This run uses the IHP SG13G2 PDK with a modified .lib file. The gates' delay, capacitance and power values were changed, so the results differ from those of the original IHP SG13G2. The other PDK files (.lef, .gds, wire RC) are unchanged.

===== config.mk =====
export PLATFORM = ihp-sg13g2
export DESIGN_NAME = sync_arith_cmd_issuer
export DESIGN_NICKNAME = d
export VERILOG_FILES = /design/src/rtl/sync_arith_pkg.sv /design/src/rtl/sync_arith_cmd_fifo.sv /design/src/rtl/sync_arith_cmd_issuer.sv
export SDC_FILE = /design/constraint.sdc
export NUM_CORES = 1
export LEC_CHECK = 0
export BUFFER_PORTS_ARGS = -buffer_cell sg13g2_buf_2
export CORE_MARGIN = 20
export CORE_UTILIZATION = 45
export CTS_CLUSTER_DIAMETER = 50
export DETAILED_ROUTE_END_ITERATION = 6
export LIB_FILES = /design/modified/sg13g2_stdcell_typ_1p20V_25C.lib
export PLACE_DENSITY = 0.62
export SYNTH_ARGS = -nofsm -noshare
export SYNTH_HDL_FRONTEND = slang
export SYNTH_HIERARCHICAL = 1
export SYNTH_SLANG_ARGS = --single-unit
export TNS_END_PERCENT = 30

===== constraint.sdc =====
create_clock -name i_clk -period 1.63 [get_ports i_clk]
set_input_delay 0.326 -clock i_clk [delete_from_list [all_inputs] [get_ports i_clk]]
set_output_delay 0.326 -clock i_clk [all_outputs]
set_load 0.1 [all_outputs]

===== src/rtl/sync_arith_pkg.sv =====
// Shared types and constants for the arithmetic command issuer.
package sync_arith_pkg;

    // Operand width of the command payload; must match the ALU operand width.
    localparam int PKG_BITS = 32;

    // Op code of the single-operand ALU operation; its B operand is never used.
    localparam logic [1:0] OP_UNARY = 2'd2;

    typedef struct packed {
        logic [PKG_BITS-1:0] a;
        logic [PKG_BITS-1:0] b;
        logic [1:0]          op;
    } cmd_t;

    // Build a stored command; unary ops carry a zero B so stale data never reaches the ALU.
    function automatic cmd_t make_cmd(input logic [PKG_BITS-1:0] a,
                                      input logic [PKG_BITS-1:0] b,
                                      input logic [1:0]          op);
        cmd_t c;
        c.a  = a;
        c.b  = (op == OP_UNARY) ? {PKG_BITS{1'b0}} : b;
        c.op = op;
        return c;
    endfunction

endpackage


===== src/rtl/sync_arith_cmd_fifo.sv =====
// Register-based command FIFO. Pointers carry an extra wrap bit so that
// full and empty are distinguishable when the index bits match.
module sync_arith_cmd_fifo
    import sync_arith_pkg::*;
#(
    parameter int DEPTH = 4
) (
    input  logic                     i_clk,
    input  logic                     i_reset,
    input  logic                     i_wr,
    input  cmd_t                     i_wr_data,
    input  logic                     i_rd,
    input  logic                     i_flush,
    output cmd_t                     o_rd_data,
    output logic                     o_full,
    output logic                     o_empty,
    output logic [$clog2(DEPTH):0]   o_level
);

    localparam int AW = $clog2(DEPTH);

    cmd_t            mem_r [DEPTH];
    logic [AW-1:0]   wr_ptr_r;
    logic [AW-1:0]   rd_ptr_r;
    logic            wr_wrap_r;
    logic            rd_wrap_r;
    logic [AW:0]     level_r;
    logic            full_s;
    logic            empty_s;
    logic            wr_en_s;
    logic            rd_en_s;

    assign empty_s = (wr_ptr_r == rd_ptr_r) && (wr_wrap_r == rd_wrap_r);
    assign full_s  = (wr_ptr_r == rd_ptr_r) && (wr_wrap_r != rd_wrap_r);

    // Overflow and underflow are impossible even if a caller misbehaves; flush suppresses both.
    assign wr_en_s = i_wr & ~full_s & ~i_flush;
    assign rd_en_s = i_rd & ~empty_s & ~i_flush;

    assign o_rd_data = mem_r[rd_ptr_r];
    assign o_full    = full_s;
    assign o_empty   = empty_s;
    assign o_level   = level_r;

    // Storage array: written at the write pointer on an accepted write.
    always_ff @(posedge i_clk or negedge i_reset) begin
        if (!i_reset) begin
            for (int i = 0; i < DEPTH; i++) begin
                mem_r[i] <= '0;
            end
        end else if (wr_en_s) begin
            mem_r[wr_ptr_r] <= i_wr_data;
        end
    end

    // Pointer and occupancy bookkeeping; flush returns everything to the empty state.
    always_ff @(posedge i_clk or negedge i_reset) begin
        if (!i_reset) begin
            wr_ptr_r  <= '0;
            rd_ptr_r  <= '0;
            wr_wrap_r <= 1'b0;
            rd_wrap_r <= 1'b0;
            level_r   <= '0;
        end else if (i_flush) begin
            wr_ptr_r  <= '0;
            rd_ptr_r  <= '0;
            wr_wrap_r <= 1'b0;
            rd_wrap_r <= 1'b0;
            level_r   <= '0;
        end else begin
            if (wr_en_s) begin
                {wr_wrap_r, wr_ptr_r} <= {wr_wrap_r, wr_ptr_r} + {{AW{1'b0}}, 1'b1};
            end
            if (rd_en_s) begin
                {rd_wrap_r, rd_ptr_r} <= {rd_wrap_r, rd_ptr_r} + {{AW{1'b0}}, 1'b1};
            end
            case ({wr_en_s, rd_en_s})
                2'b10:   level_r <= level_r + {{AW{1'b0}}, 1'b1};
                2'b01:   level_r <= level_r - {{AW{1'b0}}, 1'b1};
                default: level_r <= level_r;
            endcase
        end
    end

endmodule


===== src/rtl/sync_arith_cmd_issuer.sv =====
// Command issuer in front of the synchronous ALU: buffers valid/ready commands,
// issues at most one per cycle into registered ALU arguments, and delays the
// issue strobe by the ALU latency to flag cycles carrying real results.
module sync_arith_cmd_issuer
    import sync_arith_pkg::*;
#(
    parameter int BITS    = 32,
    parameter int DEPTH   = 4,
    parameter int ALU_LAT = 1
) (
    input  logic                    i_clk,
    input  logic                    i_reset,
    input  logic                    i_cmd_valid,
    output logic                    o_cmd_ready,
    input  logic [BITS-1:0]         i_cmd_A,
    input  logic [BITS-1:0]         i_cmd_B,
    input  logic [1:0]              i_cmd_op,
    input  logic                    i_hold,
    input  logic                    i_flush,
    output logic [BITS-1:0]         o_arg_A,
    output logic [BITS-1:0]         o_arg_B,
    output logic [1:0]              o_op,
    output logic                    o_issue,
    output logic                    o_res_valid,
    output logic [$clog2(DEPTH):0]  o_level,
    output logic [15:0]             o_issue_cnt
);

    logic               full_s;
    logic               empty_s;
    logic               ready_s;
    logic               wr_s;
    logic               pop_s;
    cmd_t               wr_data_s;
    cmd_t               head_s;
    logic [BITS-1:0]    arg_a_r;
    logic [BITS-1:0]    arg_b_r;
    logic [1:0]         op_r;
    logic               issue_r;
    logic [15:0]        issue_cnt_r;
    logic [ALU_LAT-1:0] res_sr_r;

    // Ready is held low during reset and during a flush cycle; a full FIFO refuses even if it pops now.
    assign ready_s   = i_reset & ~full_s & ~i_flush;
    assign wr_s      = i_cmd_valid & ready_s;
    assign pop_s     = ~empty_s & ~i_hold & ~i_flush;
    assign wr_data_s = make_cmd(i_cmd_A, i_cmd_B, i_cmd_op);

    sync_arith_cmd_fifo #(
        .DEPTH (DEPTH)
    ) u_fifo (
        .i_clk     (i_clk),
        .i_reset   (i_reset),
        .i_wr      (wr_s),
        .i_wr_data (wr_data_s),
        .i_rd      (pop_s),
        .i_flush   (i_flush),
        .o_rd_data (head_s),
        .o_full    (full_s),
        .o_empty   (empty_s),
        .o_level   (o_level)
    );

    // Issue stage: pop the head into the ALU argument registers and count issued commands.
    always_ff @(posedge i_clk or negedge i_reset) begin
        if (!i_reset) begin
            arg_a_r     <= '0;
            arg_b_r     <= '0;
            op_r        <= 2'd0;
            issue_r     <= 1'b0;
            issue_cnt_r <= 16'd0;
        end else if (pop_s) begin
            arg_a_r     <= head_s.a;
            arg_b_r     <= head_s.b;
            op_r        <= head_s.op;
            issue_r     <= 1'b1;
            issue_cnt_r <= issue_cnt_r + 16'd1;
        end else begin
            issue_r     <= 1'b0;
        end
    end

    // Result-valid delay line; flush leaves it alone because the ALU is already computing those results.
    always_ff @(posedge i_clk or negedge i_reset) begin
        if (!i_reset) begin
            res_sr_r <= '0;
        end else begin
            res_sr_r[0] <= issue_r;
            for (int i = 1; i < ALU_LAT; i++) begin
                res_sr_r[i] <= res_sr_r[i-1];
            end
        end
    end

    assign o_cmd_ready = ready_s;
    assign o_arg_A     = arg_a_r;
    assign o_arg_B     = arg_b_r;
    assign o_op        = op_r;
    assign o_issue     = issue_r;
    assign o_res_valid = res_sr_r[ALU_LAT-1];
    assign o_issue_cnt = issue_cnt_r;

endmodule


===== ihp-sg13g2_excerpts/config.mk =====
# Excerpt of ihp-sg13g2/config.mk
# A value set with ?= is a default, which the design's own settings replace.
export DONT_USE_CELLS += \
sg13g2_lgcp_1 \
sg13g2_sighold \
sg13g2_slgcp_1 \
sg13g2_dfrbp_2
export IO_PLACER_V ?= Metal2
export IO_PLACER_H ?= Metal3
export MIN_ROUTING_LAYER    ?= Metal2
export MAX_ROUTING_LAYER    ?= Metal5

===== ihp-sg13g2_excerpts/tech.lef =====
# Excerpt of ihp-sg13g2/lef/sg13g2_tech.lef
LAYER Metal1
  TYPE ROUTING ;
  DIRECTION HORIZONTAL ;
  PITCH 0.42 ;
  WIDTH 0.16 ;
END Metal1
LAYER Metal2
  TYPE ROUTING ;
  DIRECTION VERTICAL ;
  PITCH 0.48 ;
  WIDTH 0.20 ;
END Metal2
LAYER Metal3
  TYPE ROUTING ;
  DIRECTION HORIZONTAL ;
  PITCH 0.42 ;
  WIDTH 0.20 ;
END Metal3
LAYER Metal4
  TYPE ROUTING ;
  DIRECTION VERTICAL ;
  PITCH 0.48 ;
  WIDTH 0.20 ;
END Metal4
LAYER Metal5
  TYPE ROUTING ;
  DIRECTION HORIZONTAL ;
  PITCH 0.42 ;
  WIDTH 0.20 ;
END Metal5
# Excerpt of ihp-sg13g2/lef/sg13g2_stdcell.lef
SITE CoreSite
  CLASS CORE ;
  SIZE 0.48 BY 3.78 ;
END CoreSite

===== ihp-sg13g2_excerpts/setRC.tcl =====
# Excerpt of ihp-sg13g2/setRC.tcl
# kohm/um and pF/um, for estimates until the routed wires are extracted.
set_layer_rc -layer Metal2 -resistance 2.53519E-03 -capacitance 1.69121E-04
set_layer_rc -layer Metal3 -resistance 1.54329E-03 -capacitance 1.82832E-04
set_layer_rc -layer Metal4 -resistance 6.31424E-04 -capacitance 1.66454E-04
set_layer_rc -layer Metal5 -resistance 6.84051E-04 -capacitance 8.57431E-05
set_wire_rc -signal -resistance 2.07259E-03 -capacitance 1.73072E-04
set_wire_rc -clock -resistance 2.48603E-03 -capacitance 1.44812E-04

===== ihp-sg13g2_excerpts/modified/cells.lib =====
/* Modified .lib (not the original IHP SG13G2 values) */
/* Excerpt of the modified library that the flow read. Cells: for some kinds of gate, the type with
   the most instances after synthesis of run 1. It also covers part of the worst setup path after
   layout of run 1. Delay tables are given for some arcs of that path, cut to the rows and columns
   near its slews and loads. Of an arc's conditions, only those that set its delay on the path are
   kept. The other tables are samples, cut to their first index points. Other cells, attributes and
   tables are omitted. */
/* /design/modified/sg13g2_stdcell_typ_1p20V_25C.lib (modified) */
library (sg13g2_stdcell_typ_1p20V_25C) {
  delay_model : table_lookup;
  capacitive_load_unit (1,pf);
  leakage_power_unit : "1pW";
  time_unit : "1ns";
  voltage_unit : "1V";
  nom_voltage : 1.2;
  power_lut_template (POWER_7x7ds1) {
    variable_1 : input_transition_time;
    variable_2 : total_output_net_capacitance;
  }
  lu_table_template (TIMING_DELAY_7x7ds1) {
    variable_1 : input_net_transition;
    variable_2 : total_output_net_capacitance;
  }
  power_lut_template (passive_POWER_7x1ds1) {
    variable_1 : input_transition_time;
  }
  cell (sg13g2_a22oi_1) {
    area : 10.8486;
    cell_leakage_power : 186.079;
    pin (Y) {
      direction : "output";
      function : "!((A1*A2)+(B1*B2))";
      timing () {
        related_pin : "A1";
        timing_sense : negative_unate;
        timing_type : combinational;
        cell_rise (TIMING_DELAY_7x7ds1) {
          index_1 ("0.0186, 0.0966");
          index_2 ("0.001, 0.0234");
          values ( \
            "0.0470455, 0.161429", \
            "0.0713644, 0.190405" \
          );
        }
      }
    }
    pin (A1) {
      direction : "input";
      capacitance : 0.00294843;
    }
    pin (A2) {
      direction : "input";
      capacitance : 0.00294091;
    }
    pin (B1) {
      direction : "input";
      capacitance : 0.00288598;
    }
    pin (B2) {
      direction : "input";
      capacitance : 0.00286462;
    }
  }
  cell (sg13g2_and2_1) {
    area : 9.072;
    cell_leakage_power : 136.234;
    pin (X) {
      direction : "output";
      function : "(A*B)";
      timing () {
        related_pin : "A";
        timing_sense : positive_unate;
        timing_type : combinational;
        cell_rise (TIMING_DELAY_7x7ds1) {
          index_1 ("0.0186, 0.0966");
          index_2 ("0.001, 0.0234, 0.039");
          values ( \
            "0.0556899, 0.113469, 0.150179", \
            "0.0827292, 0.141326, 0.177972" \
          );
        }
      }
      internal_power () {
        related_pin : "B";
        rise_power (POWER_7x7ds1) {
          index_1 ("0.0186, 0.0966, 0.174");
          index_2 ("0.001, 0.0234");
          values ( \
            "0.0061981, 0.00651733", \
            "0.00600255, 0.00628832", \
            "0.00596693, 0.00620514" \
          );
        }
      }
    }
    pin (A) {
      direction : "input";
      capacitance : 0.00251713;
    }
    pin (B) {
      direction : "input";
      capacitance : 0.00251076;
    }
  }
  cell (sg13g2_buf_1) {
    area : 7.2576;
    cell_leakage_power : 159.96;
    pin (X) {
      direction : "output";
      function : "A";
    }
    pin (A) {
      direction : "input";
      capacitance : 0.00199178;
    }
  }
  cell (sg13g2_buf_8) {
    area : 23.5872;
    pin (X) {
      direction : "output";
      function : "A";
      timing () {
        related_pin : "A";
        timing_sense : positive_unate;
        timing_type : combinational;
        cell_rise (TIMING_DELAY_7x7ds1) {
          index_1 ("0.174, 0.3294");
          index_2 ("0.001, 0.1872, 0.312");
          values ( \
            "0.108814, 0.178716, 0.21885", \
            "0.141536, 0.215544, 0.255353" \
          );
        }
      }
    }
    pin (A) {
      direction : "input";
      capacitance : 0.00753789;
    }
  }
  cell (sg13g2_dfrbpq_1) {
    area : 48.9888;
    cell_leakage_power : 561.568;
    pin (Q) {
      direction : "output";
      function : "IQ";
      timing () {
        related_pin : "CLK";
        timing_sense : non_unate;
        timing_type : rising_edge;
        cell_fall (TIMING_DELAY_7x7ds1) {
          index_1 ("0.0186, 0.0966");
          index_2 ("0.001, 0.0234, 0.039");
          values ( \
            "0.154285, 0.209118, 0.243731", \
            "0.191894, 0.246853, 0.281603" \
          );
        }
      }
    }
    pin (CLK) {
      direction : "input";
      capacitance : 0.00210496;
      internal_power () {
        rise_power (passive_POWER_7x1ds1) {
          index_1 ("0.0186, 0.0966, 0.174");
          values ( \
            "0.00640714, 0.00618309, 0.0061984" \
          );
        }
      }
    }
    pin (D) {
      direction : "input";
      capacitance : 0.00107891;
    }
    pin (RESET_B) {
      direction : "input";
      capacitance : 0.00386586;
    }
    ff (IQ,IQN) {
      clear : "RESET_B'";
      clocked_on : "CLK";
      next_state : "D";
    }
  }
  cell (sg13g2_inv_1) {
    area : 5.4432;
    cell_leakage_power : 68.6735;
    pin (Y) {
      direction : "output";
      function : "!(A)";
    }
    pin (A) {
      direction : "input";
      capacitance : 0.00235131;
    }
  }
  cell (sg13g2_inv_4) {
    area : 10.8864;
    pin (Y) {
      direction : "output";
      function : "!(A)";
      timing () {
        related_pin : "A";
        timing_sense : negative_unate;
        timing_type : combinational;
        cell_fall (TIMING_DELAY_7x7ds1) {
          index_1 ("0.0186, 0.0966");
          index_2 ("0.001, 0.0936");
          values ( \
            "0.00975876, 0.0432686", \
            "0.0191882, 0.0706062" \
          );
        }
      }
    }
    pin (A) {
      direction : "input";
      capacitance : 0.0092013;
    }
  }
  cell (sg13g2_mux2_1) {
    area : 18.144;
    cell_leakage_power : 315.314;
    pin (X) {
      direction : "output";
      function : "(!S*A0)+(S*A1)";
      timing () {
        related_pin : "S";
        timing_sense : negative_unate;
        timing_type : combinational;
        when : "(A0 * !A1)";
        cell_fall (TIMING_DELAY_7x7ds1) {
          index_1 ("0.0186, 0.0966, 0.174");
          index_2 ("0.001, 0.0234");
          values ( \
            "0.0914806, 0.135091", \
            "0.113515, 0.157078", \
            "0.127556, 0.171041" \
          );
        }
      }
      internal_power () {
        related_pin : "S";
        rise_power (POWER_7x7ds1) {
          index_1 ("0.0186, 0.0966, 0.174");
          index_2 ("0.001, 0.0234");
          values ( \
            "0.00980291, 0.010214", \
            "0.00970426, 0.0100945", \
            "0.00967057, 0.00998431" \
          );
        }
      }
    }
    pin (A0) {
      direction : "input";
      capacitance : 0.00189077;
    }
    pin (A1) {
      direction : "input";
      capacitance : 0.00196153;
    }
    pin (S) {
      direction : "input";
      capacitance : 0.00343421;
    }
  }
  cell (sg13g2_nand2_1) {
    area : 7.2576;
    cell_leakage_power : 82.0581;
    pin (Y) {
      direction : "output";
      function : "!(A*B)";
    }
    pin (A) {
      direction : "input";
      capacitance : 0.00265506;
    }
    pin (B) {
      direction : "input";
      capacitance : 0.00273987;
    }
  }
  cell (sg13g2_nand3b_1) {
    area : 12.7008;
    pin (Y) {
      direction : "output";
      function : "!(!A_N*B*C)";
      timing () {
        related_pin : "B";
        timing_sense : negative_unate;
        timing_type : combinational;
        cell_rise (TIMING_DELAY_7x7ds1) {
          index_1 ("0.0186, 0.0966, 0.174");
          index_2 ("0.001, 0.0234");
          values ( \
            "0.0224658, 0.0717988", \
            "0.0439186, 0.10519", \
            "0.0556617, 0.132067" \
          );
        }
      }
    }
    pin (A_N) {
      direction : "input";
      capacitance : 0.00204476;
    }
    pin (B) {
      direction : "input";
      capacitance : 0.00273524;
    }
    pin (C) {
      direction : "input";
      capacitance : 0.00275065;
    }
  }
  cell (sg13g2_nor2_1) {
    area : 7.2576;
    cell_leakage_power : 131.848;
    pin (Y) {
      direction : "output";
      function : "!(A+B)";
    }
    pin (A) {
      direction : "input";
      capacitance : 0.00279743;
    }
    pin (B) {
      direction : "input";
      capacitance : 0.00268554;
    }
  }
  cell (sg13g2_nor3_2) {
    area : 16.3296;
    pin (Y) {
      direction : "output";
      function : "!(A+B+C)";
      timing () {
        related_pin : "A";
        timing_sense : negative_unate;
        timing_type : combinational;
        cell_rise (TIMING_DELAY_7x7ds1) {
          index_1 ("0.0186, 0.0966");
          index_2 ("0.001, 0.0468, 0.078");
          values ( \
            "0.0446851, 0.175688, 0.263571", \
            "0.0607299, 0.193197, 0.281398" \
          );
        }
      }
    }
    pin (A) {
      direction : "input";
      capacitance : 0.00529891;
    }
    pin (B) {
      direction : "input";
      capacitance : 0.00529166;
    }
    pin (C) {
      direction : "input";
      capacitance : 0.0051261;
    }
  }
  cell (sg13g2_o21ai_1) {
    area : 9.072;
    cell_leakage_power : 272.276;
    pin (Y) {
      direction : "output";
      function : "!((A1+A2)*B1)";
      timing () {
        related_pin : "A1";
        timing_sense : negative_unate;
        timing_type : combinational;
        cell_rise (TIMING_DELAY_7x7ds1) {
          index_1 ("0.0186, 0.0966");
          index_2 ("0.001, 0.0234, 0.039");
          values ( \
            "0.0681783, 0.2281, 0.337604", \
            "0.0972553, 0.261153, 0.370945" \
          );
        }
      }
    }
    pin (A1) {
      direction : "input";
      capacitance : 0.00273096;
    }
    pin (A2) {
      direction : "input";
      capacitance : 0.00270589;
    }
    pin (B1) {
      direction : "input";
      capacitance : 0.0025998;
    }
  }
  cell (sg13g2_or3_1) {
    area : 12.7008;
    cell_leakage_power : 135.335;
    pin (X) {
      direction : "output";
      function : "(A+B+C)";
      timing () {
        related_pin : "A";
        timing_sense : positive_unate;
        timing_type : combinational;
        cell_rise (TIMING_DELAY_7x7ds1) {
          index_1 ("0.0186, 0.0966, 0.174");
          index_2 ("0.001, 0.0234");
          values ( \
            "0.0464806, 0.0951818", \
            "0.0759182, 0.124903", \
            "0.0959321, 0.145704" \
          );
        }
      }
    }
    pin (A) {
      direction : "input";
      capacitance : 0.00254235;
    }
    pin (B) {
      direction : "input";
      capacitance : 0.00247708;
    }
    pin (C) {
      direction : "input";
      capacitance : 0.00235502;
    }
  }
  cell (sg13g2_xnor2_1) {
    area : 14.5152;
    cell_leakage_power : 325.261;
    pin (Y) {
      direction : "output";
      function : "!(A^B)";
      timing () {
        related_pin : "B";
        timing_sense : positive_unate;
        timing_type : combinational;
        when : "A";
        cell_fall (TIMING_DELAY_7x7ds1) {
          index_1 ("0.0186, 0.0966, 0.174");
          index_2 ("0.001, 0.0234");
          values ( \
            "0.0633071, 0.143607", \
            "0.091483, 0.173906", \
            "0.109778, 0.19322" \
          );
        }
      }
    }
    pin (A) {
      direction : "input";
      capacitance : 0.00460987;
    }
    pin (B) {
      direction : "input";
      capacitance : 0.00417241;
    }
  }
}

(results with the modified .lib)
Word-level counts from Yosys, hierarchy flattened. Cells that the tools add are included.

Input port bits: 71. Bits in latches: 0. ROM bits: 0. Bits in registers: 357. Memories kept: 0. Bits in writable memories: 0.

Equality and inequality tests: 6. Muxes and demuxes: 18. Order comparisons: 3. Reduce and logical (&&, ||, !) cells: 6. Shifts and indexed selects: 0. Divide/modulo/power cells: 0. $mul: 0. Add/subtract/negate cells: 5. Bitwise operators: 15.

Operators by type and width (count): bitwise mux 264 bit (1); 2-to-1 mux 66 bit (3); binary-select mux 66 bit (select 2 bit) (1); demux 66 bit (select 2 bit) (1); 2-to-1 mux 32 bit (1); adder 16 x 1 -> 16 bit (second input constant) (1); adder 3 x 1 -> 3 bit (second input constant) (3); bitwise AND 1 bit (9); 2-to-1 mux 2 bit (4); >= comparator 3 bit (second input constant) (2); NOT 2 -> 3 bit (2); case mux 3 bit (2 select lines) (1); 2-to-1 mux 1 bit (5); == test 2 bit (second input constant) (2); NOT 1 bit (4); nonzero test 2 bit (2); logical AND 1 bit (3); less-than comparator 3 x 1 -> 1 bit (second input constant) (1); 2-to-1 mux 3 bit (1); nonzero test 3 bit (1); subtractor 3 x 1 -> 3 bit (second input constant) (1); == test 2 x 1 -> 1 bit (second input constant) (1); == test 2 bit (1); == test 1 bit (1); != test 1 bit (1).

Depth between registers and ports, before layout. Gate-level depths: netlist of run 1.

Depth in word-level cells: 11. Gate-level depth with buffers: 15. Gate-level depth less buffers: 10.

Hierarchy. Netlist of run 1, hierarchy kept.

By module, submodules not included: sync_arith_cmd_fifo (area an instance 22059.4 um2, sequential area each 13373.9 um2, cells each 711, instances 1); sync_arith_cmd_issuer (area an instance 6203.4 um2, sequential area each 4115.1 um2, cells each 238, instances 1).

Least setup slack after synthesis of run 1. Ideal clock, no wire load.

Path kind: flip-flop to flip-flop. Start: register u_fifo.wr_ptr_r[0]. End: register u_fifo/mem_r[198] (netlist bit). Setup time: 0.115 ns. Buffers on the path: 7. Arrival: 1.923 ns. Path slack: -0.407 ns. Stages on the path, launching flop included: 16. Period minus slack after synthesis: 2.037 ns. Path through: dfrbpq_1 -> buf_8 -> xnor2_1 -> nand3b_1 -> buf_8 -> inv_1 -> nor3_1 -> and2_1 -> buf_1 -> nand3b_1 -> buf_4 -> nand3b_1 -> buf_8 -> buf_16 -> buf_8 -> mux2_1.

Longest elaborated chain between the ends: 8.

Ends and longest elaborated chain: from (decl) (RTL line sync_arith_cmd_fifo.sv:23) `logic [AW-1:0] wr_ptr_r;`; from (signal assigned) (RTL line sync_arith_cmd_fifo.sv:72) `{wr_wrap_r, wr_ptr_r} <= {wr_wrap_r, wr_ptr_r} + {{AW{1'b0}}, 1'b1};`; == test 2 bit (RTL line sync_arith_cmd_fifo.sv:34) `assign full_s = (wr_ptr_r == rd_ptr_r) && (wr_wrap_r != rd_wrap_r);`; logical AND 1 bit (RTL line sync_arith_cmd_fifo.sv:34); net full_s (RTL line sync_arith_cmd_issuer.sv:29) `logic full_s;`; NOT 1 bit (RTL line sync_arith_cmd_issuer.sv:44) `assign ready_s = i_reset & ~full_s & ~i_flush;`; bitwise AND 1 bit (2 in a row) (RTL line sync_arith_cmd_issuer.sv:44); net o_cmd_ready (RTL line sync_arith_cmd_issuer.sv:14) `output logic o_cmd_ready,`; bitwise AND 1 bit (RTL line sync_arith_cmd_issuer.sv:45) `assign wr_s = i_cmd_valid & ready_s;`; net wr_s (RTL line sync_arith_cmd_issuer.sv:32) `logic wr_s;`; bitwise AND 1 bit (2 in a row) (RTL line sync_arith_cmd_fifo.sv:37) `assign wr_en_s = i_wr & ~full_s & ~i_flush;`; to (signal, indexed assignment) (RTL line sync_arith_cmd_fifo.sv:52) `mem_r[wr_ptr_r] <= i_wr_data;`; to (decl) (RTL line sync_arith_cmd_fifo.sv:22) `cmd_t mem_r [DEPTH];`.

The timed path passes the listed nets, and every way through them passes these cells. A chain may end at the register's enable or synchronous reset.

Worst setup path in the final report of run 1.
Start: register u_fifo.wr_ptr_r[0]. End: register u_fifo/mem_r[47] (netlist bit).

Longest elaborated chain between the ends: 8.

Ends and longest elaborated chain (RTL line): == test 2 bit (sync_arith_cmd_fifo.sv:34); logical AND 1 bit (sync_arith_cmd_fifo.sv:34); net full_s (sync_arith_cmd_issuer.sv:29); NOT 1 bit (sync_arith_cmd_issuer.sv:44); bitwise AND 1 bit (2 in a row) (sync_arith_cmd_issuer.sv:44); bitwise AND 1 bit (sync_arith_cmd_issuer.sv:45); net wr_s (sync_arith_cmd_issuer.sv:32); bitwise AND 1 bit (2 in a row) (sync_arith_cmd_fifo.sv:37).

The timed path passes the listed nets, and every way through them passes these cells.

The excerpt's cells in the synthesized netlist of run 1.
Instances and area: dfrbpq_1 (count 357, area 17489.0 um2); mux2_1 (count 332, area 6023.8 um2); and2_1 (count 38, area 344.7 um2); buf_1 (count 26, area 188.7 um2); buf_8 (count 22, area 518.9 um2); xnor2_1 (count 15, area 217.7 um2); nor2_1 (count 9, area 65.3 um2); nand2_1 (count 8, area 58.1 um2); inv_1 (count 7, area 38.1 um2); o21ai_1 (count 4, area 36.3 um2); nand3b_1 (count 3, area 38.1 um2); nor3_2 (count 2, area 32.7 um2); a22oi_1 (count 2, area 21.7 um2); or3_1 (count 1, area 12.7 um2); other types (13) (count 123, area 3177.0 um2); total (count 949, area 28262.8 um2).

Cell delays on the worst setup path of the routed design of run 1. Loads are pin plus wire capacitance. Wire resistance can move a delay away from a plain table lookup.

Path kind: flip-flop to flip-flop. Clock arrival at the launching flip-flop: 0.3352 ns.

Arcs: dfrbpq_1 (pins CLK->Q, edge in and out rise->fall, wire delay to the input 0.0000 ns, slew at the input 0.0193 ns, fanout 5, output load 0.0276 pF, cell delay 0.2185 ns, output arrival 0.5537 ns); xnor2_1 (pins B->Y, edge in and out fall->fall, wire delay to the input 0.0003 ns, slew at the input 0.0901 ns, fanout 4, output load 0.0143 pF, cell delay 0.1379 ns, output arrival 0.6919 ns); nand3b_1 (pins B->Y, edge in and out fall->rise, wire delay to the input 0.0002 ns, slew at the input 0.0925 ns, fanout 2, output load 0.0140 pF, cell delay 0.0779 ns, output arrival 0.7700 ns); inv_4 (pins A->Y, edge in and out rise->fall, wire delay to the input 0.0002 ns, slew at the input 0.0647 ns, fanout 1, output load 0.0064 pF, cell delay 0.0179 ns, output arrival 0.7880 ns); nor3_2 (pins A->Y, edge in and out fall->rise, wire delay to the input 0.0000 ns, slew at the input 0.0113 ns, fanout 2, output load 0.0126 pF, cell delay 0.0762 ns, output arrival 0.8643 ns); and2_1 (pins A->X, edge in and out rise->rise, wire delay to the input 0.0000 ns, slew at the input 0.0748 ns, fanout 2, output load 0.0061 pF, cell delay 0.0884 ns, output arrival 0.9527 ns); nand3b_1 (pins B->Y, edge in and out rise->fall, wire delay to the input 0.0000 ns, slew at the input 0.0324 ns, fanout 4, output load 0.0212 pF, cell delay 0.1422 ns, output arrival 1.0950 ns); nor3_2 (pins C->Y, edge in and out fall->rise, wire delay to the input 0.0003 ns, slew at the input 0.1514 ns, fanout 5, output load 0.0410 pF, cell delay 0.1764 ns, output arrival 1.2717 ns); buf_8 (pins A->X, edge in and out rise->rise, wire delay to the input 0.0003 ns, slew at the input 0.1863 ns, fanout 8, output load 0.0580 pF, cell delay 0.1322 ns, output arrival 1.4042 ns); buf_2 (pins A->X, edge in and out rise->rise, wire delay to the input 0.0019 ns, slew at the input 0.0433 ns, fanout 8, output load 0.0661 pF, cell delay 0.1516 ns, output arrival 1.5576 ns); mux2_1 (pins S->X, edge in and out rise->fall, wire delay to the input 0.0009 ns, slew at the input 0.1295 ns, fanout 1, output load 0.0033 pF, cell delay 0.1240 ns, output arrival 1.6826 ns).

Arrival: 1.6826 ns. Data required time: 1.8517 ns. Path slack: 0.1692 ns.

(results with the modified .lib)
==> results of run 1 <==
## sequential cells by signal, summed over array words and instances (netlist names)
name and flops:
u_fifo/rd_wrap_r 1, u_fifo/wr_ptr_r 2, o_arg_A 32, u_fifo/mem_r 264, o_issue_cnt 16, o_issue 1, o_arg_B 32, u_fifo/wr_wrap_r 1
o_res_valid 1, u_fifo/rd_ptr_r 2, u_fifo/o_level 3, o_op 2
## Yosys cell counts (2+ instances only)
cell      count  area (sq um)
buf_1        26           189
nand4_1       7          76.2
xnor2_1      15           218
buf_8        22           519
and4_1        2          29.0
nor2_1        9          65.3
buf_4         6          87.1
nor2b_1       4          36.3
a22oi_1       2          21.7
and2_1       38           345
dfrbpq_1    357         17500
nor3_2        2          32.7
nand3_1       7          63.5
buf_2        11          99.8
mux4_1       66          2510
mux2_1      332          6020
xor2_1        9           131
o21ai_1       4          36.3
nand2_1       8          58.1
inv_1         7          38.1
nor3_1        6          54.4
a21oi_1       2          18.1
nand3b_1      3          38.1
## routing by layer
layer	track usage	vias up	routed length [microns]
Metal1	-	4516	-
Metal2	0.176	4031	25200
Metal3	0.130	34	23100
Metal4	0	0	207
Metal5	0	-	0
## what timing repair did
action / 4_1_cts / 5_1_grt
hold buffers: 0 / 0
gates resized for setup: 0 / 1
endpoints found under the setup margin: 0 / 5
## through the flow
step                      setup TNS [ps]  cells
final                                  0   1306
after detailed placement               0   1194
after global placement                 0   1194
after floorplan                    -2180    949
after global routing                   0   1306
after CTS                              0   1306
## logic make-up after synthesis
logic type,count (synthesis),share of synthesized area
buffers and inverters,73,0.0346
multiplexers,398,0.302
AO/OA/AOI/OAI,9,0.00314
flip-flops,357,0.619
AND/OR/NAND/NOR,88,0.0290
XOR/XNOR,24,0.0123
## layout make-up
class / instances / area [sq um] / share of cell area
flip-flops and latches: 357 / 17500 / 0.512
multi-input cells: 519 / 9810 / 0.287
clock buffers: 98 / 4000 / 0.117
repair buffers: 311 / 2690 / 0.0788
clock inverters: 14 / 134 / 0.00393
inverters: 7 / 43.5 / 0.00127
## final timing paths
| path | from | endpoint | depth (start not counted) |
|---|---|---|---|
| max | u_fifo/wr_ptr_r[0] | u_fifo/mem_r[47] | 10 |
| min | i_cmd_A[12] | u_fifo/mem_r[46] | 2 |
| max reg2reg | u_fifo/wr_ptr_r[0] | u_fifo/mem_r[47] | 10 |
| min reg2reg | o_issue | o_res_valid | 0 |
| max in group asynchronous | i_reset | u_fifo/mem_r[141] | 6 |
| min in group asynchronous | i_reset | u_fifo/mem_r[242] | 2 |
## power by group
group | internal [mW] | total, mW | switching [mW]
registers | 7.99 | 8.41 | 0.424
logic | 1.44 | 4.37 | 2.93
clock network | 7.11 | 9.90 | 2.79
==> flow_metrics.env, run 1 <==
export IMPL_synth_fp_nets=1020
export IMPL_numClockSinks=357
export IMPL_worstSetupEndpointType="flip-flop"
export IMPL_worst_slack_ps=169
export IMPL_fillers=2962
export IMPL_die_y_microns=291
export IMPL_tap_cells=0
export IMPL_path_clk_slew_ps=20
export IMPL_dp_hpwl_microns=35500
export IMPL_cp_slowest_stage_delay_ps=220
export IMPL_ir_drop_mv=8.15
export IMPL_setup_viol_count_final=0
export IMPL_die_w_microns=291
export IMPL_crit_required_ps=1850
export IMPL_grt_start_max_net_pins=17
export IMPL_antenna_cells=0
export IMPL_insertion_delay_ps=340
export IMPL_violations="max-fanout violations"
export IMPL_hold_ws_ps=152
export IMPL_fanout_violations=1
export IMPL_pin_count=159
export IMPL_yosys_warnings=4
export IMPL_cts_tree="built"
export IMPL_clockBufferDepth=3
export IMPL_vias=8581
export IMPL_ctsHtreeMaxLevel=4
export IMPL_yosysUniqueCellTypes=27
export IMPL_design_area_sq_um=34200
export IMPL_worstSetupPathType="flip-flop to flip-flop"
export IMPL_final_nets=1342
export IMPL_cts_buffers=75
export IMPL_syn_area_per_cell_sq_um=29.8
export IMPL_hold_violations=0
export IMPL_layout_commonest_cell="dfrbpq_1"
export IMPL_layout_common_cells="357 x dfrbpq_1, 332 x mux2_1, 192 x buf_2"
export IMPL_finalClockSkew_ps=3.98
export IMPL_layout_min_cycle_time_ps=1460
export IMPL_start_util=0.460
export IMPL_worst_slew_pin_slew_ps=322
export IMPL_wl_per_cell_microns=37.1
export IMPL_path_buf_inv=3
export IMPL_cp_arrival_ps=1680
export IMPL_fmax_mhz=685
export IMPL_syn_area_sq_um=28300
export IMPL_cp_cell_sequence="xnor2_1, nand3b_1, inv_4, nor3_2, and2_1, nand3b_1, nor3_2, buf_8, buf_2, mux2_1"
export IMPL_maxCapViolCount=0
export IMPL_viasPerCell=6.57
export IMPL_power_mw=22.7
export IMPL_netlist_instances=949
export IMPL_drt_iter0_markers=301
export IMPL_drv_slew=0
export IMPL_place_area_sq_um=30000
export IMPL_die_area_sq_um=84500
export IMPL_rsz0062_at_grt="no"
export IMPL_min_path_type="input port to flip-flop"
export IMPL_row_count=65
export IMPL_p_leak_nw=3150
export IMPL_powerDensity_nw_per_um2=664
export IMPL_crit_slowest_cell="dfrbpq_1"
export IMPL_antenna_found_initial=0
export IMPL_status="finished, violations left"
export IMPL_worst_r2r_setup_slack_ps=170
export IMPL_grt_overflow=0
export IMPL_drtAntennaViolNets=0
export IMPL_startpoint_type="flip-flop"
export IMPL_drcViolationCount=0
export IMPL_final_util=0.556
export IMPL_cts_setup_buffers=0
export IMPL_max_slew_margin=0.871
export IMPL_grt_usage=0.0753
export IMPL_syn_to_final_growth_pct=20.9
export IMPL_ctsRootBufferMaster="buf_8"
export IMPL_synth_ff_type="dfrbpq_1"
export IMPL_fin_crit_sh=0.896
export IMPL_gp_congestion=0.508
export IMPL_grt_pass1_wl_microns=74300
export IMPL_drive_gt1_frac=0.236
export IMPL_post_place_ws_ps=121
export IMPL_critical_path_top_delay_family="simple AND/OR/NAND/NOR gates"
export IMPL_ys_ff_latch=357
export IMPL_yosysSeqAreaShare=0.619
export IMPL_first_global_vias=9937
export IMPL_crit_fanout=8
export IMPL_wl_microns=48500
export IMPL_first_pass_iters=4
export IMPL_coreArea_sq_um=61400
export IMPL_io_buffers=158
Note: power is estimated with default switching activity, not from simulation.
==> run 2: changes to the inputs <==
- RECOVER_POWER: unset -> 100
(results with the modified .lib)
==> run 2 against run 1 <==
Against the previous run:
- the run still ends with max-fanout violations unresolved
- flip-flop and latch count unchanged
- register-to-register slack got worse by 40 ps
- core utilization decreased by 0.38 points
- first-iteration DRC count decreased by 4.0%
- largest cell class unchanged
==> flow_metrics.env, run 2 (synthesized netlist as in run 1, its figures left out) <==
export IMPL_status="finished, violations left"
export IMPL_violations="max-fanout violations"
export IMPL_worst_slew_pin_slew_ps=422
export IMPL_cp_cell_sequence="xnor2_1, nand3b_1, inv_4, nor3_2, and2_1, nand3b_1, nor3_2, buf_8, buf_1, mux2_1"
export IMPL_max_slew_margin=0.832
export IMPL_syn_to_final_growth_pct=20.0
export IMPL_worst_slack_ps=134
export IMPL_cp_slowest_stage_delay_ps=220
export IMPL_hold_ws_ps=152
export IMPL_gr_usage_metal4=0
export IMPL_grt_pass1_wl_microns=74300
export IMPL_fmax_mhz=668
export IMPL_grt_start_max_net_pins=17
export IMPL_drive_gt1_frac=0.155
export IMPL_gp_congestion=0.508
export IMPL_final_nets=1342
export IMPL_hold_violations=0
export IMPL_drv_slew=0
export IMPL_vias=8559
export IMPL_maxCapViolCount=0
export IMPL_power_mw=22.5
export IMPL_place_area_sq_um=30000
export IMPL_die_y_microns=291
export IMPL_layout_commonest_cell="dfrbpq_1"
export IMPL_ctsRootBufferMaster="buf_8"
export IMPL_layout_min_cycle_time_ps=1500
export IMPL_startpoint_type="flip-flop"
export IMPL_top_register="u_fifo/mem_r"
export IMPL_fin_crit_sh=0.918
export IMPL_instances_no_fill=1306
export IMPL_numClockSinks=357
export IMPL_finalClockSkew_ps=3.96
export IMPL_clockBufferDepth=3
export IMPL_cts_buffers=75
export IMPL_place_inst=1194
export IMPL_grt_overflow=0
export IMPL_p_leak_nw=3150
export IMPL_die_w_microns=291
export IMPL_wl_per_cell_microns=37.1
export IMPL_antenna_cells=0
export IMPL_start_util=0.460
export IMPL_insertion_delay_ps=340
export IMPL_crit_fanout=8
export IMPL_largest_reg_flops=264
export IMPL_ir_drop_mv=8.13
export IMPL_metal4RoutedLength_microns=162
export IMPL_metal2_length_microns=25300
export IMPL_die_area_sq_um=84500
export IMPL_grt_usage=0.0753
export IMPL_metal3_length_microns=23100
export IMPL_first_global_vias=9937
export IMPL_drtAntennaViolNets=0
export IMPL_cp_arrival_ps=1720
export IMPL_crit_required_ps=1850
export IMPL_path_buf_inv=3
export IMPL_grt_util_metal2=0.176
export IMPL_ctsHtreeMaxLevel=4
export IMPL_pin_count=159
export IMPL_row_count=65
export IMPL_cts_tree="built"
export IMPL_io_buffers=158
export IMPL_coreArea_sq_um=61400
export IMPL_first_pass_iters=4
export IMPL_layout_common_cells="357 x dfrbpq_1, 332 x mux2_1, 225 x buf_1"
export IMPL_min_path_type="input port to flip-flop"
export IMPL_worstSetupEndpointType="flip-flop"
export IMPL_busiest_layer="Metal2"
export IMPL_dp_hpwl_microns=35500
export IMPL_critical_path_top_delay_family="simple AND/OR/NAND/NOR gates"
export IMPL_design_area_sq_um=33900
export IMPL_tap_cells=0
export IMPL_powerDensity_nw_per_um2=664
export IMPL_worstSetupPathType="flip-flop to flip-flop"
export IMPL_antenna_found_initial=0
export IMPL_drt_iter0_markers=289
export IMPL_viasPerCell=6.55
export IMPL_fanout_violations=1
export IMPL_grt_use_metal3=0.130
export IMPL_final_util=0.552
export IMPL_drcViolationCount=0
export IMPL_crit_slowest_cell="dfrbpq_1"
export IMPL_setup_viol_count_final=0
export IMPL_path_clk_slew_ps=20
export IMPL_post_place_ws_ps=121
export IMPL_wl_microns=48500
export IMPL_setup_tns_ps=0
export IMPL_rsz0062_at_grt="no"
==> run 2: cell count changes in the layout (fill, tap and decap cells not counted) <==
cell	delta
buf_1	+105
buf_2	-102
buf_8	-3
==> run 2: path summary, 6_finish.rpt <==
kind,from,end,slack [ps],cells past startpoint
min reg2reg,o_issue,o_res_valid,200,0
max,u_fifo/wr_ptr_r[0],u_fifo/mem_r[64],130,10
min in group asynchronous,i_reset,u_fifo/mem_r[242],430,2
max in group asynchronous,i_reset,u_fifo/mem_r[141],450,6
max reg2reg,u_fifo/wr_ptr_r[0],u_fifo/mem_r[64],130,10
min,i_cmd_A[12],u_fifo/mem_r[46],150,2
==> run 2: timing repair <==
action                                  4_1_cts  5_1_grt
resized for setup                             0        1
hold buffers                                  0        0
setup buffers                                 0        0
endpoints found under the setup margin        0        5
==> run 2: where the power goes <==
| part | total, mW | internal [mW] | switching (mW) |
|---|---|---|---|
| Clock | 9.90 | 7.11 | 2.80 |
| Sequential | 8.41 | 7.99 | 0.415 |
| Combinational | 4.23 | 1.30 | 2.93 |
| Total | 22.5 | 16.4 | 6.14 |
==> run 2: routing by layer <==
metal / share of wire / up-vias
Metal5: 0 / -
Metal4: 0.0033 / 0
Metal3: 0.48 / 31
Metal2: 0.52 / 4011
Metal1: - / 4517
==> run 2: area by class of cell <==
type | count | area, sq um
clock inverters | 14 | 134
repair buffers | 311 | 2460
clock buffers | 98 | 4000
multi-input cells | 519 | 9810
fillers | 3013 | 27500
flip-flops and latches | 357 | 17500
inverters | 7 | 43.5
==> run 3: changes to the inputs <==
- GPL_TIMING_DRIVEN: unset -> 0
- clock period: 1.63 -> 1.7 ns (I/O delays scaled with it)
(results with the modified .lib)
==> run 3 against run 2 <==
Against the previous run:
- the flow now finishes without violations
- design area increased by 0.19%
- count of clock-buffer cells in the layout decreased by 17
- non-clock buffer count is 47 higher
- worst hold slack better by 49 ps
- critical path type unchanged
==> flow_metrics.env, run 3 (synthesized netlist as in run 1, its figures left out) <==
export IMPL_coreArea_sq_um=61400
export IMPL_layout_commonest_cell="dfrbpq_1"
export IMPL_largest_reg_flops=264
export IMPL_drt_iter0_markers=375
export IMPL_post_place_ws_ps=-1020
export IMPL_cts_tree="built"
export IMPL_place_inst=1230
export IMPL_insertion_delay_ps=280
export IMPL_final_util=0.553
export IMPL_path_clk_slew_ps=20
export IMPL_metal2_length_microns=26700
export IMPL_die_w_microns=291
export IMPL_grt_start_max_net_pins=9
export IMPL_powerDensity_nw_per_um2=576
export IMPL_maxCapViolCount=0
export IMPL_die_area_sq_um=84500
export IMPL_drcViolationCount=0
export IMPL_setup_viol_count_final=0
export IMPL_cpMostUsedCell="buf_8"
export IMPL_clockBufferDepth=3
export IMPL_worstSetupPathType="flip-flop to flip-flop"
export IMPL_numClockSinks=357
export IMPL_cts_buffers=62
export IMPL_grt_overflow=0
export IMPL_fillers=3028
export IMPL_critical_path_top_delay_family="buffers and inverters"
export IMPL_worst_slack_ps=113
export IMPL_worst_r2r_setup_slack_ps=110
export IMPL_power_mw=19.6
export IMPL_multiInputGateArea_sq_um=9810
export IMPL_drive_gt1_frac=0.179
export IMPL_layout_common_cells="357 x dfrbpq_1, 332 x mux2_1, 217 x buf_1"
export IMPL_place_area_sq_um=30600
export IMPL_crit_fanout=8
export IMPL_wl_per_cell_microns=38.5
export IMPL_ctsRootBufferMaster="buf_8"
export IMPL_tap_cells=0
export IMPL_dr_max_layer_used="Metal4"
export IMPL_worst_slew_pin_slew_ps=419
export IMPL_ir_drop_mv=7.82
export IMPL_path_buf_inv=9
export IMPL_io_buffers=158
export IMPL_first_global_vias=10100
export IMPL_max_slew_margin=0.833
export IMPL_grt_pass1_wl_microns=77100
export IMPL_drtAntennaViolNets=0
export IMPL_min_path_type="flip-flop to flip-flop"
export IMPL_antenna_cells=0
export IMPL_p_leak_nw=3140
export IMPL_top_register="u_fifo/mem_r"
export IMPL_pin_count=159
export IMPL_fanout_violations=0
export IMPL_ctsHtreeMaxLevel=3
export IMPL_cp_cell_sequence="xnor2_1, nand3b_1, buf_8, inv_1, nor3_2, and2_2, buf_8, nand3b_1, buf_4, nand3b_1, buf_8, buf_16, buf_16, buf_8, buf_8, mux2_1"
export IMPL_finalClockSkew_ps=6.96
export IMPL_seqCellArea_sq_um=17500
export IMPL_final_nets=1376
export IMPL_instances_no_fill=1335
export IMPL_antenna_found_initial=0
export IMPL_grt_usage=0.0788
export IMPL_startpoint_type="flip-flop"
export IMPL_metal3_length_microns=24400
export IMPL_vias=8805
export IMPL_metal4RoutedLength_microns=318
export IMPL_cp_slowest_stage_delay_ps=190
export IMPL_design_area_sq_um=34000
export IMPL_crit_slowest_cell="dfrbpq_1"
export IMPL_crit_required_ps=1870
export IMPL_start_util=0.460
export IMPL_hold_ws_ps=201
export IMPL_cp_arrival_ps=1760
export IMPL_syn_to_final_growth_pct=20.3
export IMPL_layout_min_cycle_time_ps=1590
export IMPL_status="completed"
export IMPL_first_pass_iters=4
export IMPL_fin_crit_sh=0.934
export IMPL_viasPerCell=6.60
export IMPL_drv_slew=0
export IMPL_holdBufCountCts=0
export IMPL_wl_microns=51400
export IMPL_gp_congestion=0.514
export IMPL_row_count=65
export IMPL_dp_hpwl_microns=38300
export IMPL_setup_tns_ps=0
export IMPL_die_y_microns=291
export IMPL_hold_violations=0
export IMPL_worstSetupEndpointType="flip-flop"
export IMPL_fmax_mhz=630
run 3: cell types whose count changed in the layout (fill, tap and decap cells not counted), moves of 7 or more:
cell	delta
buf_2	+8
buf_16	-23
buf_1	-8
inv_4	-7
buf_8	+40
buf_4	+13
run 3: worst paths after layout:
path,startpoint,to,depth (start not counted)
worst max-delay path,u_fifo/rd_wrap_r,u_fifo/mem_r[208],16
worst min-delay path,o_issue,o_res_valid,0
worst max register to register,u_fifo/rd_wrap_r,u_fifo/mem_r[208],16
worst min register to register,o_issue,o_res_valid,0
max in group asynchronous,i_reset,u_fifo/mem_r[119],6
min in group asynchronous,i_reset,u_fifo/mem_r[92],2
run 3: cell type report:
type | instances | share of cell area
plain buffers | 65 | 0.0280
clock buffers | 81 | 0.0891
clock inverters | 13 | 0.00310
inverters | 7 | 0.00112
multi-input cells | 519 | 0.288
flip-flops and latches | 357 | 0.514
repair buffers | 293 | 0.0757
run 3: routing by layer:
metal,global-route usage,vias to the layer above
Metal1,-,4582
Metal2,0.186,4191
Metal4,0,0
Metal3,0.134,32
Metal5,0,-
run 3: power breakdown:
| part | switching (mW) | internal (mW) |
|---|---|---|
| logic | 2.81 | 1.27 |
| clock network | 2.31 | 5.13 |
| registers | 0.402 | 7.66 |
run 3: worst register-to-register path, stage by stage (launching register included):
cell      delay [ps]
dfrbpq_1         190
xnor2_1          130
nand3b_1          90
buf_8             70
inv_1             30
nor3_2            60
and2_2           110
buf_8             70
nand3b_1          60
buf_4             80
nand3b_1         100
buf_8             90
buf_16            70
buf_16            70
buf_8             70
buf_8             80
mux2_1            90
run 3: what timing repair did:
action	4_1_cts	5_1_grt
pin swaps	2	4
setup buffers	4	10
setup endpoints to repair	270	220
resized for setup	58	10
